### src/rtl/l2_request_arbiter_if.sv
`default_nettype none
//==========================================================================
// l2_request_arbiter_if : L2 requester port bundle (request + write data)
// Rev 1.0
//==========================================================================
interface l2_request_arbiter_if #(
  parameter int ADDR_W  = 30,
  parameter int BURST_W = 5,
  parameter int DATA_W  = 32,
  parameter int ID_W    = 2
);
  logic               l2_valid;
  logic [ADDR_W-1:0]  l2_addr;
  logic               l2_rnw;
  logic [BURST_W-1:0] l2_len;
  logic [ID_W-1:0]    l2_id;
  logic               l2_ready;
  logic [DATA_W-1:0]  l2_wr_data;
  logic               l2_wr_valid;
  logic               l2_wr_ready;

  modport master (
    output l2_valid, l2_addr, l2_rnw, l2_len, l2_id, l2_wr_data, l2_wr_valid,
    input  l2_ready, l2_wr_ready
  );

  modport slave (
    input  l2_valid, l2_addr, l2_rnw, l2_len, l2_id, l2_wr_data, l2_wr_valid,
    output l2_ready, l2_wr_ready
  );
endinterface
`default_nettype wire

### src/rtl/l2_request_arbiter.sv
`default_nettype none
//==========================================================================
// l2_request_arbiter : round-robin share of one L2 port, grant locked per burst
// Rev 1.0
//==========================================================================
module l2_request_arbiter #(
  parameter int NUM_REQ = 4,
  parameter int ADDR_W  = 30,
  parameter int BURST_W = 5,
  parameter int DATA_W  = 32
) (
  input  logic                       clk,
  input  logic                       rst,
  input  logic [NUM_REQ-1:0]         req_valid_i,
  input  logic [NUM_REQ*ADDR_W-1:0]  req_addr_i,
  input  logic [NUM_REQ-1:0]         req_rnw_i,
  input  logic [NUM_REQ*BURST_W-1:0] req_len_i,
  output logic [NUM_REQ-1:0]         req_ready_o,
  input  logic [NUM_REQ*DATA_W-1:0]  wr_data_i,
  input  logic [NUM_REQ-1:0]         wr_data_valid_i,
  output logic [NUM_REQ-1:0]         wr_data_ready_o,
  l2_request_arbiter_if.master       l2,
  output logic                       busy_o
);
  localparam int ID_W = (NUM_REQ > 1) ? $clog2(NUM_REQ) : 1;

  typedef enum logic [1:0] {
    ST_IDLE  = 2'd0,
    ST_ISSUE = 2'd1,
    ST_WDATA = 2'd2
  } state_e;

  state_e             state_q, state_d;
  logic [ID_W-1:0]    grant_q, grant_d;
  logic [ID_W-1:0]    rr_ptr_q, rr_ptr_d;
  logic [BURST_W-1:0] beat_cnt_q, beat_cnt_d;

  logic [ADDR_W-1:0]  addr_arr [NUM_REQ];
  logic [BURST_W-1:0] len_arr  [NUM_REQ];
  logic [DATA_W-1:0]  data_arr [NUM_REQ];

  for (genvar g = 0; g < NUM_REQ; g++) begin : g_unpack
    assign addr_arr[g] = req_addr_i[g*ADDR_W +: ADDR_W];
    assign len_arr[g]  = req_len_i[g*BURST_W +: BURST_W];
    assign data_arr[g] = wr_data_i[g*DATA_W +: DATA_W];
  end

  logic            pick_found;
  logic [ID_W-1:0] pick_idx;
  logic [ID_W:0]   scan;
  logic [ID_W-1:0] next_ptr;
  logic            wr_hs;

  assign next_ptr = (grant_q == ID_W'(NUM_REQ - 1)) ? '0 : ID_W'(grant_q + 1'b1);
  assign wr_hs    = wr_data_valid_i[grant_q] & l2.l2_wr_ready;

  // Scan downward in distance from rr_ptr so the closest valid source wins.
  always_comb begin
    pick_found = 1'b0;
    pick_idx   = '0;
    scan       = '0;
    for (int i = NUM_REQ - 1; i >= 0; i--) begin
      scan = {1'b0, rr_ptr_q} + (ID_W+1)'(i);
      if (scan >= (ID_W+1)'(NUM_REQ)) scan = scan - (ID_W+1)'(NUM_REQ);
      if (req_valid_i[scan[ID_W-1:0]]) begin
        pick_found = 1'b1;
        pick_idx   = scan[ID_W-1:0];
      end
    end
  end

  always_comb begin
    state_d    = state_q;
    grant_d    = grant_q;
    rr_ptr_d   = rr_ptr_q;
    beat_cnt_d = beat_cnt_q;
    unique case (state_q)
      ST_IDLE: begin
        if (pick_found) begin
          grant_d = pick_idx;
          state_d = ST_ISSUE;
        end
      end
      ST_ISSUE: begin
        if (l2.l2_ready) begin
          if (req_rnw_i[grant_q]) begin
            state_d  = ST_IDLE;
            rr_ptr_d = next_ptr;
          end else begin
            state_d    = ST_WDATA;
            beat_cnt_d = len_arr[grant_q];
          end
        end
      end
      ST_WDATA: begin
        if (wr_hs) begin
          if (beat_cnt_q == '0) begin
            state_d  = ST_IDLE;
            rr_ptr_d = next_ptr;
          end else begin
            beat_cnt_d = beat_cnt_q - 1'b1;
          end
        end
      end
      default: state_d = ST_IDLE;
    endcase
  end

  // Outputs are forced low while rst is high, even before the state register clears.
  always_comb begin
    req_ready_o     = '0;
    wr_data_ready_o = '0;
    busy_o          = 1'b0;
    l2.l2_valid     = 1'b0;
    l2.l2_addr      = '0;
    l2.l2_rnw       = 1'b0;
    l2.l2_len       = '0;
    l2.l2_id        = '0;
    l2.l2_wr_valid  = 1'b0;
    l2.l2_wr_data   = '0;
    if (!rst) begin
      busy_o = (state_q != ST_IDLE);
      unique case (state_q)
        ST_ISSUE: begin
          l2.l2_valid          = 1'b1;
          l2.l2_addr           = addr_arr[grant_q];
          l2.l2_rnw            = req_rnw_i[grant_q];
          l2.l2_len            = len_arr[grant_q];
          l2.l2_id             = grant_q;
          req_ready_o[grant_q] = l2.l2_ready;
        end
        ST_WDATA: begin
          l2.l2_wr_valid           = wr_data_valid_i[grant_q];
          l2.l2_wr_data            = data_arr[grant_q];
          wr_data_ready_o[grant_q] = l2.l2_wr_ready;
        end
        default: ;
      endcase
    end
  end

  always_ff @(posedge clk) begin
    if (rst) begin
      state_q    <= ST_IDLE;
      grant_q    <= '0;
      rr_ptr_q   <= '0;
      beat_cnt_q <= '0;
    end else begin
      state_q    <= state_d;
      grant_q    <= grant_d;
      rr_ptr_q   <= rr_ptr_d;
      beat_cnt_q <= beat_cnt_d;
    end
  end

  a_hold_valid_in_issue: assert property (@(posedge clk) disable iff (rst)
    !(state_q == ST_ISSUE && !req_valid_i[grant_q]));

endmodule
`default_nettype wire
### src/flat_wrapper.sv
// flat-port wrapper written by rule: the top's interface ports become plain ports
module l2_request_arbiter_flat 
#(
  parameter int NUM_REQ = 4,
  parameter int ADDR_W  = 30,
  parameter int BURST_W = 5,
  parameter int DATA_W  = 32
)
  (clk, rst, req_valid_i, req_addr_i, req_rnw_i, req_len_i, req_ready_o, wr_data_i, wr_data_valid_i, wr_data_ready_o, busy_o, l2_l2_valid, l2_l2_addr, l2_l2_rnw, l2_l2_len, l2_l2_id, l2_l2_wr_data, l2_l2_wr_valid, l2_l2_ready, l2_l2_wr_ready);
  l2_request_arbiter_if #(.ADDR_W(ADDR_W), .BURST_W(BURST_W), .DATA_W(DATA_W)) l2_i ();
  input  logic clk;
  input  logic rst;
  input  logic [NUM_REQ-1:0] req_valid_i;
  input  logic [NUM_REQ*ADDR_W-1:0] req_addr_i;
  input  logic [NUM_REQ-1:0] req_rnw_i;
  input  logic [NUM_REQ*BURST_W-1:0] req_len_i;
  output logic [NUM_REQ-1:0] req_ready_o;
  input  logic [NUM_REQ*DATA_W-1:0] wr_data_i;
  input  logic [NUM_REQ-1:0] wr_data_valid_i;
  output logic [NUM_REQ-1:0] wr_data_ready_o;
  output logic busy_o;
  output wire logic [$bits(l2_i.l2_valid)-1:0] l2_l2_valid;
  output wire logic [$bits(l2_i.l2_addr)-1:0] l2_l2_addr;
  output wire logic [$bits(l2_i.l2_rnw)-1:0] l2_l2_rnw;
  output wire logic [$bits(l2_i.l2_len)-1:0] l2_l2_len;
  output wire logic [$bits(l2_i.l2_id)-1:0] l2_l2_id;
  output wire logic [$bits(l2_i.l2_wr_data)-1:0] l2_l2_wr_data;
  output wire logic [$bits(l2_i.l2_wr_valid)-1:0] l2_l2_wr_valid;
  input wire logic [$bits(l2_i.l2_ready)-1:0] l2_l2_ready;
  input wire logic [$bits(l2_i.l2_wr_ready)-1:0] l2_l2_wr_ready;
  assign l2_l2_valid = l2_i.l2_valid;
  assign l2_l2_addr = l2_i.l2_addr;
  assign l2_l2_rnw = l2_i.l2_rnw;
  assign l2_l2_len = l2_i.l2_len;
  assign l2_l2_id = l2_i.l2_id;
  assign l2_l2_wr_data = l2_i.l2_wr_data;
  assign l2_l2_wr_valid = l2_i.l2_wr_valid;
  assign l2_i.l2_ready = l2_l2_ready;
  assign l2_i.l2_wr_ready = l2_l2_wr_ready;
  l2_request_arbiter #(.NUM_REQ(NUM_REQ), .ADDR_W(ADDR_W), .BURST_W(BURST_W), .DATA_W(DATA_W)) u_core (.clk(clk), .rst(rst), .req_valid_i(req_valid_i), .req_addr_i(req_addr_i), .req_rnw_i(req_rnw_i), .req_len_i(req_len_i), .req_ready_o(req_ready_o), .wr_data_i(wr_data_i), .wr_data_valid_i(wr_data_valid_i), .wr_data_ready_o(wr_data_ready_o), .l2(l2_i), .busy_o(busy_o));
endmodule
### config.mk
export PLATFORM = asap7
export DESIGN_NAME = l2_request_arbiter_flat
export DESIGN_NICKNAME = d
export VERILOG_FILES = /design/src/rtl/l2_request_arbiter_if.sv /design/src/rtl/l2_request_arbiter.sv /design/src/flat_wrapper.sv
export SDC_FILE = /design/constraint.sdc
export NUM_CORES = 1
export LEC_CHECK = 0
export BUFFER_PORTS_ARGS = -buffer_cell BUFx2_ASAP7_75t_R
export CORE_MARGIN = 1
export CORE_UTILIZATION = 42
export CORNER = BC
export CTS_CLUSTER_SIZE = 14
export DETAILED_ROUTE_END_ITERATION = 10
export GPL_TIMING_DRIVEN = 0
export PLACE_DENSITY_LB_ADDON = 0.12
export SLEW_MARGIN = 5
export SYNTH_ARGS = -nofsm -noshare
export SYNTH_HDL_FRONTEND = slang
export SYNTH_SLANG_ARGS = --single-unit
### constraint.sdc
# times in ps, capacitances in fF
create_clock -name clk -period 340 [get_ports clk]
set_input_delay 102 -clock clk [delete_from_list [all_inputs] [get_ports clk]]
set_output_delay 102 -clock clk [all_outputs]
set_load 2 [all_outputs]
Word-level counts from Yosys, hierarchy flattened --
Index checks and enable logic that the tools add are counted.
Cells by class: add/subtract/negate cells 9, multiply operators 0, div/mod/pow operators 0, $lt $le $gt $ge 11, eq/ne operators 10, shifts and indexed selects 0, mux-type cells 71, bitwise operators 4, reductions and logical operators 9
Operators by type and width (count):
- $mux 32 | 4
- $mux 30 | 4
- $bmux 32 s2 | 1
- $bmux 30 s2 | 1
- $mux 2 | 20
- $mux 5 | 8
- $mux 1 | 18
- $mux 4 | 4
- $lt 2x3->1 const B | 5
- $bmux 1 s2 | 6
- $ge 3x3->1 const B | 4
- $bmux 5 s2 | 1
- $pmux 5 s2 | 1
- $reduce_and 5->1 | 2
- $and 4x4->4 | 2
- $ne 2x1->1 const B | 4
- $sub 2x1->2 const B | 4
- $add 2x2->3 const B | 2
- $ne 2x2->1 const B | 3
- $pmux 2 s3 | 1
- $logic_not 5->1 | 1
- $sub 5x1->5 const B | 1
- $eq 2x2->1 const B | 2
- $pmux 2 s2 | 1
- 13 further kinds | 14
Word-level totals: register bits 11, latch bits 0, memory bits (writable) 0, memory bits (read-only) 0, output and inout bits 81, memories kept 0

Longest topological paths before layout --
Gate-level depths: netlist of the first run.
word-level depth 11, depth in mapped cells 8

Worst setup path before layout of the first run --
Ideal clock, no wire load.
kind in2out, start point input port rst, end point output port wr_data_ready_o[0], arrival 229.0 ps, data required time 238.0 ps, setup slack 9.0 ps, stages 5, path buffers 2, cells stage by stage BUFx2 INVx1 AND3x1 BUFx2 AND4x1
On the way: longest elaborated chain between the ends 1
Ends and longest elaborated chain:
- start, declared | RTL line flat_wrapper.sv:12 | input logic rst;
- $mux 4 | RTL line l2_request_arbiter.sv:121 | if (!rst) begin
- end, declared | RTL line flat_wrapper.sv:20 | output logic [NUM_REQ-1:0] wr_data_ready_o;
No other way between the ends.

Worst setup path after layout of the first run --
start point input port rst, end point output port req_ready_o[0]
On the way: longest elaborated chain between the ends 1
Ends and longest elaborated chain:
- $mux 4 | RTL line l2_request_arbiter.sv:121
- end, declared | RTL line flat_wrapper.sv:17 | output logic [NUM_REQ-1:0] req_ready_o;
No other way between the ends.

==> results of run 1 <==
## worst paths after layout
| kind | start | endpoint | slack (ps) | cells after the start |
|---|---|---|---|---|
| min reg2reg | u_core.beat_cnt_q[2]$_SDFFE_PP0P_ | u_core.beat_cnt_q[2]$_SDFFE_PP0P_ | 53 | 2 |
| min | u_core.beat_cnt_q[2]$_SDFFE_PP0P_ | u_core.beat_cnt_q[2]$_SDFFE_PP0P_ | 53 | 2 |
| max reg2reg | u_core.grant_q[0]$_SDFFE_PP0P_ | u_core.beat_cnt_q[4]$_SDFFE_PP0P_ | 129 | 9 |
| max | rst | req_ready_o[0] | 4 | 7 |
## per-layer routing
metal / global-route usage [%] / part of all wire (%)
M7: 0 / 0
M6: 0 / 0
M2: 26.0 / 30
M4: 10.2 / 18
M5: 10.8 / 15
M3: 23.9 / 38
## through the flow
| step | TNS (ps) | util (%) | std cells | total power (W) | hold WS (ps) |
|---|---|---|---|---|---|
| final | 0 | 66.3 | 1047 | 0.000719 | 53.4 |
| after global routing | -1.91 | 66.3 | 1047 | 0.000746 | 54.4 |
| after CTS | -0.0551 | 66.0 | 1044 | 0.000712 | 53.0 |
| after detailed placement | -1034 | 65.2 | 1039 | 0.000659 | 52.0 |
| after global placement | -1042 | 65.2 | 1039 | 0.000657 | 52.1 |
| after floorplan | 0 | - | 593 | 0.000519 | 50.4 |
## logic make-up after synthesis
logic type	count (synthesis)	share of synthesized area (%)
simple gates	253	39.6
compound gates	244	44.1
buf+inv	84	10.4
flops	11	5.67
xor+xnor	1	0.284
## worst reg2reg max path: stages, from the launching register on
cell,delay (ps)
DFFHQNx1,45
BUFx6f,19
BUFx3,15
NAND2x1,6
OA211x2,29
OA21x2,23
AO22x2,20
BUFx6f,16
AO221x1,25
INVx2,6
## cells in the final DEF, fill, tap and decap left out, types with 3 or more instances in the layout
| master | n |
|---|---|
| AND3x1 | 6 |
| DFFHQNx1 | 11 |
| INVx2 | 4 |
| OR2x2 | 66 |
| NAND2x1 | 15 |
| AND4x1 | 7 |
| BUFx2 | 389 |
| NOR2x1 | 13 |
| AO221x1 | 4 |
| BUFx4 | 3 |
| INVx1 | 18 |
| BUFx3 | 27 |
| OR3x1 | 3 |
| OA21x2 | 9 |
| BUFx4f | 4 |
| OA211x2 | 74 |
| BUFx6f | 7 |
| OAI21x1 | 5 |
| AND2x2 | 138 |
| AO21x1 | 138 |
## final cells by class
cell class | instances | area (sq um) | area share (%)
tap | 84 | 2.45 | 2.82
sequential | 11 | 3.21 | 3.69
multi-input combinational | 498 | 47.6 | 54.8
buffer | 60 | 5.39 | 6.20
inverter | 24 | 1.17 | 1.34
timing repair buffer | 366 | 26.7 | 30.8
clock buffer | 4 | 0.379 | 0.436
## synthesized netlist by cell type (3+ instances only)
cell	instances	area, sq um
OR3x1	3	0.262
AO221x1	4	0.583
AND2x2	138	12.1
BUFx6f	3	0.437
OAI21x1	5	0.583
OA211x2	74	8.63
INVx1	20	0.875
INVx2	3	0.175
BUFx3	4	0.350
NAND2x1	15	1.31
BUFx2	51	3.72
NOR2x1	13	1.14
OA21x2	9	0.919
AND4x1	7	0.714
DFFHQNx1	11	3.21
AND3x1	7	0.612
AO21x1	138	12.1
OR2x2	66	5.77
## where the power goes
| group | switching (W) | internal, W | leakage [nW] |
|---|---|---|---|
| clock | 0.0000184 | 0.0000248 | 0.272 |
| combinational | 0.000259 | 0.000352 | 63.4 |
| sequential | 0.00000541 | 0.0000586 | 1.79 |
## flip-flops by register name (all words and copies together) (netlist names)
register and cells:
u_core.beat_cnt_q 5, u_core.rr_ptr_q 2, u_core.state_q 2, u_core.grant_q 2
## timing repair
action / in CTS / in global routing
gates resized for setup: 31 / 9
hold buffers: 0 / 0
endpoints found under the setup margin: 74 / 62
pin swaps: 1 / 0
setup buffers: 1 / 3
cloned: 0 / 0
==> flow_metrics.env, run 1 <==
export IMPL_cts_buffers_inserted=3
export IMPL_slew_headroom_pct=82.4
export IMPL_synth_warnings=1
export IMPL_num_antenna_cells=0
export IMPL_wl_mm=2.24
export IMPL_clk_pin_slew_worst_paths_ps=13
export IMPL_tritoncts="done"
export IMPL_tightest_slew_ps=56.3
export IMPL_ys_seq_elements=11
export IMPL_crit_family="buffers and inverters"
export IMPL_grt_pass1_wl_mm=3.27
export IMPL_cp_arrival_ps=234
export IMPL_clk_latency_ps=36
export IMPL_die_x_um=13.6
export IMPL_route_antenna_remaining_nets=0
export IMPL_cts_root_buf="BUFx4"
export IMPL_worstPathMaxFanout=10
export IMPL_wl_m3_um=855
export IMPL_portBuffers=362
export IMPL_maxSlewViolCount=0
export IMPL_fin_area_sq_um=86.9
export IMPL_synth_nets=877
export IMPL_hold_class="reg -> reg"
export IMPL_grt_max_degree=11
export IMPL_cp_num_buf_inv=5
export IMPL_cts_sinks=11
export IMPL_syn_to_final_growth_pct=53.7
export IMPL_initial_core_util_pct=43.2
export IMPL_vias=6920
export IMPL_gp_congestion=0.630
export IMPL_crit_required_ps=238
export IMPL_crit_slowest_cell="OR3x2"
export IMPL_avgSynthCellArea_sq_um=0.0954
export IMPL_cpMostUsedCell="BUFx3"
export IMPL_fin_ws_ps=3.98
export IMPL_finClkSkew_ps=1.17
export IMPL_cts_htree_levels=1
export IMPL_drv_cap=0
export IMPL_synthDistinctLibCells=34
export IMPL_power_density_nw_per_um2=8270
export IMPL_wl_m2_um=662
export IMPL_worstSetupStartpointType="primary input"
export IMPL_grt_use_total_pct=14.1
export IMPL_final_hold_viol_count=0
export IMPL_rsz0062_at_grt="yes"
export IMPL_firstDrtPassIters=4
export IMPL_layout_nets=1248
export IMPL_synth_async_sr_flop_share_pct=0
export IMPL_num_io_pins=365
export IMPL_pre_cts_slack_ps=-29.4
export IMPL_status="completed"
export IMPL_worstPathCellList="BUFx3 > OR3x2 > INVx2 > BUFx3 > BUFx4f > AND4x1 > BUFx2"
export IMPL_drc=0
export IMPL_placed_area_sq_um=85.4
export IMPL_syn_inst=593
export IMPL_syn_area_sq_um=56.6
export IMPL_max_stage_delay_ps=30
export IMPL_drt_iter0_markers=201
export IMPL_path_class="in -> out"
export IMPL_drive_above_1_share_pct=75.8
export IMPL_routedWlPerCell_um=2.14
export IMPL_end_kind="primary output"
export IMPL_seq_area_frac_synth_pct=5.67
export IMPL_period_share_pct=98.8
export IMPL_ys_flop_type="DFFHQNx1"
export IMPL_setup_violations=0
export IMPL_rows=42
export IMPL_viasPerCell=6.61
export IMPL_max_freq_mhz=2980
export IMPL_fill_cells=859
export IMPL_fp_dieH_um=13.6
export IMPL_min_period_ps=336
export IMPL_p_leak_nw=65.5
export IMPL_grt_remaining_overflow=0
export IMPL_die_area_sq_um=185
export IMPL_core_area_sq_um=131
export IMPL_cts_buffer_depth=2
export IMPL_grt_pass1_vias=6725
export IMPL_worst_ir_drop_vdd_v=0.00238
export IMPL_dp_hpwl_mm=1.93
export IMPL_dr_wl_m4_um=396
No activity file was read; power rests on OpenSTA's default activity.
==> run 2, diff against run 1 <==
--- a/config.mk
+++ b/config.mk
@@ -5,7 +5,7 @@
 export SDC_FILE = /design/constraint.sdc
 export NUM_CORES = 1
 export LEC_CHECK = 0
-export BUFFER_PORTS_ARGS = -buffer_cell BUFx2_ASAP7_75t_R
+export BUFFER_PORTS_ARGS = -buffer_cell BUFx3_ASAP7_75t_R
 export CORE_MARGIN = 1
 export CORE_UTILIZATION = 42
 export CORNER = BC
==> run 2 against run 1 <==
Count of clock-buffer cells in the layout unchanged. First-iteration DRC count fell by 10%. Design area rose by 6.1%. Register-to-register slack hardly changed. Critical path type unchanged. Highest routed layer unchanged.
==> flow_metrics.env, run 2 (synthesis results as in run 1) <==
export IMPL_grt_max_degree=11
export IMPL_final_common_cell="BUFx3"
export IMPL_gp_congestion=0.624
export IMPL_num_io_pins=365
export IMPL_path_class="in -> out"
export IMPL_portBuffers=362
export IMPL_cts_root_buf="BUFx4"
export IMPL_initial_core_util_pct=43.2
export IMPL_hold_class="reg -> reg"
export IMPL_rsz0062_at_grt="yes"
export IMPL_firstDrtPassIters=4
export IMPL_core_area_sq_um=131
export IMPL_power_density_nw_per_um2=8140
export IMPL_rows=42
export IMPL_regArea_sq_um=3.21
export IMPL_worstSetupStartpointType="primary input"
export IMPL_drv_cap=0
export IMPL_grt_pass1_vias=6784
export IMPL_pre_cts_slack_ps=-28.3
export IMPL_cp_arrival_ps=232
export IMPL_tritoncts="done"
export IMPL_fp_dieH_um=13.6
export IMPL_crit_required_ps=238
export IMPL_p_leak_nw=74.1
export IMPL_hold_buffers=0
export IMPL_fin_area_sq_um=92.2
export IMPL_die_area_sq_um=185
export IMPL_reg2reg_from="u_core.grant_q[1]$_SDFFE_PP0P_"
export IMPL_cts_buffer_depth=2
export IMPL_grt_use_total_pct=14.5
export IMPL_grt_pass1_wl_mm=3.36
export IMPL_fill_cells=816
export IMPL_r2r_cells=7
export IMPL_syn_to_final_growth_pct=63.1
export IMPL_setup_violations=0
export IMPL_largest_reg_flops=5
export IMPL_r2r_end="u_core.beat_cnt_q[3]$_SDFFE_PP0P_"
export IMPL_die_x_um=13.6
export IMPL_routedWlPerCell_um=2.18
export IMPL_placed_area_sq_um=90.7
export IMPL_worst_ir_drop_vdd_v=0.00259
export IMPL_period_share_pct=98.3
export IMPL_hold_end="u_core.beat_cnt_q[2]$_SDFFE_PP0P_"
export IMPL_dr_wl_m4_um=422
export IMPL_drc=0
export IMPL_grt_remaining_overflow=0
export IMPL_viasPerCell=6.69
export IMPL_layout_common_cells="BUFx3 (386), AND2x2 (138), AO21x1 (138)"
export IMPL_layout_nets=1248
export IMPL_wl_m2_um=656
export IMPL_end_kind="primary output"
export IMPL_drive_above_1_share_pct=75.8
export IMPL_cts_sinks=11
export IMPL_fin_ws_ps=5.80
export IMPL_min_period_ps=334
export IMPL_regMostFlops="u_core.beat_cnt_q"
export IMPL_rrSetupSlack_ps=129
export IMPL_max_freq_mhz=2990
export IMPL_hold_start="u_core.beat_cnt_q[2]$_SDFFE_PP0P_"
export IMPL_drt_iter0_markers=180
export IMPL_cts_htree_levels=1
export IMPL_multiInputGateArea_sq_um=47.6
export IMPL_clk_latency_ps=36
export IMPL_worstHoldPathCells=2
export IMPL_power_w=0.000751
export IMPL_cts_buffers_inserted=3
export IMPL_route_antenna_remaining_nets=0
export IMPL_clk_pin_slew_worst_paths_ps=12
export IMPL_maxSlewViolCount=0
export IMPL_wl_m3_um=874
export IMPL_finClkSkew_ps=1.21
export IMPL_dp_hpwl_mm=1.98
export IMPL_vias=7000
export IMPL_slew_headroom_pct=82.6
export IMPL_final_hold_viol_count=0
export IMPL_num_antenna_cells=0
export IMPL_tightest_slew_ps=55.8
export IMPL_status="completed"
export IMPL_worstPathMaxFanout=10
export IMPL_wl_mm=2.28
[run 2: per-layer routing]
metal	GRT usage [%]	share of wire [%]
M2	26.7	29
M3	24.3	38
M4	10.7	18
M5	10.9	14
M6	0	0
M7	0	0
[run 2: what timing repair did]
action,in CTS,in global routing
endpoints found under the setup margin,74,63
setup buffers,1,3
pin swaps,1,0
resized for setup,24,17
[run 2: stage by stage]
step	hold WS (ps)	setup TNS (ps)	instances	util [%]
2_1_floorplan	50.4	0	593	-
3_3_place_gp	52.4	-911	1039	69.2
3_5_place_dp	52.6	-1017	1039	69.2
4_1_cts	53.6	0	1044	69.9
5_1_grt	54.4	-0.0271	1047	70.4
6_report	54.2	0	1047	70.4
[run 2: layout make-up]
type	instances	area share, %
inverters	24	1.26
clock buffers	4	0.411
multi-input cells	498	51.6
flip-flops and latches	11	3.48
repair buffers	366	34.7
well taps	84	2.66
plain buffers	60	5.88
[run 2: worst max-delay path by stage]
stage,startpoint,endpoint,slack [ps],cells past startpoint
after floorplan,rst,wr_data_ready_o[0],9,5
after global placement,rst,l2_l2_wr_data[15],-26,6
after detailed placement,rst,l2_l2_wr_data[18],-28,6
after CTS,u_core.grant_q[0]$_SDFFE_PP0P_,l2_l2_addr[25],0.7,8
after global routing,u_core.grant_q[0]$_SDFFE_PP0P_,l2_l2_addr[0],-0.03,8
final,rst,req_ready_o[1],6,7
[run 2: worst max-delay path, cell delays in order]
cell	delay [ps]
BUFx3	17
OR3x2	29
INVx2	7
BUFx3	18
BUFx6f	17
AND4x1	23
BUFx3	14
[run 2: power by group]
part	internal [W]	switching, W	total [W]
Sequential	0.0000587	0.00000549	0.0000642
Clock	0.0000248	0.0000175	0.0000423
Combinational	0.000384	0.000261	0.000645
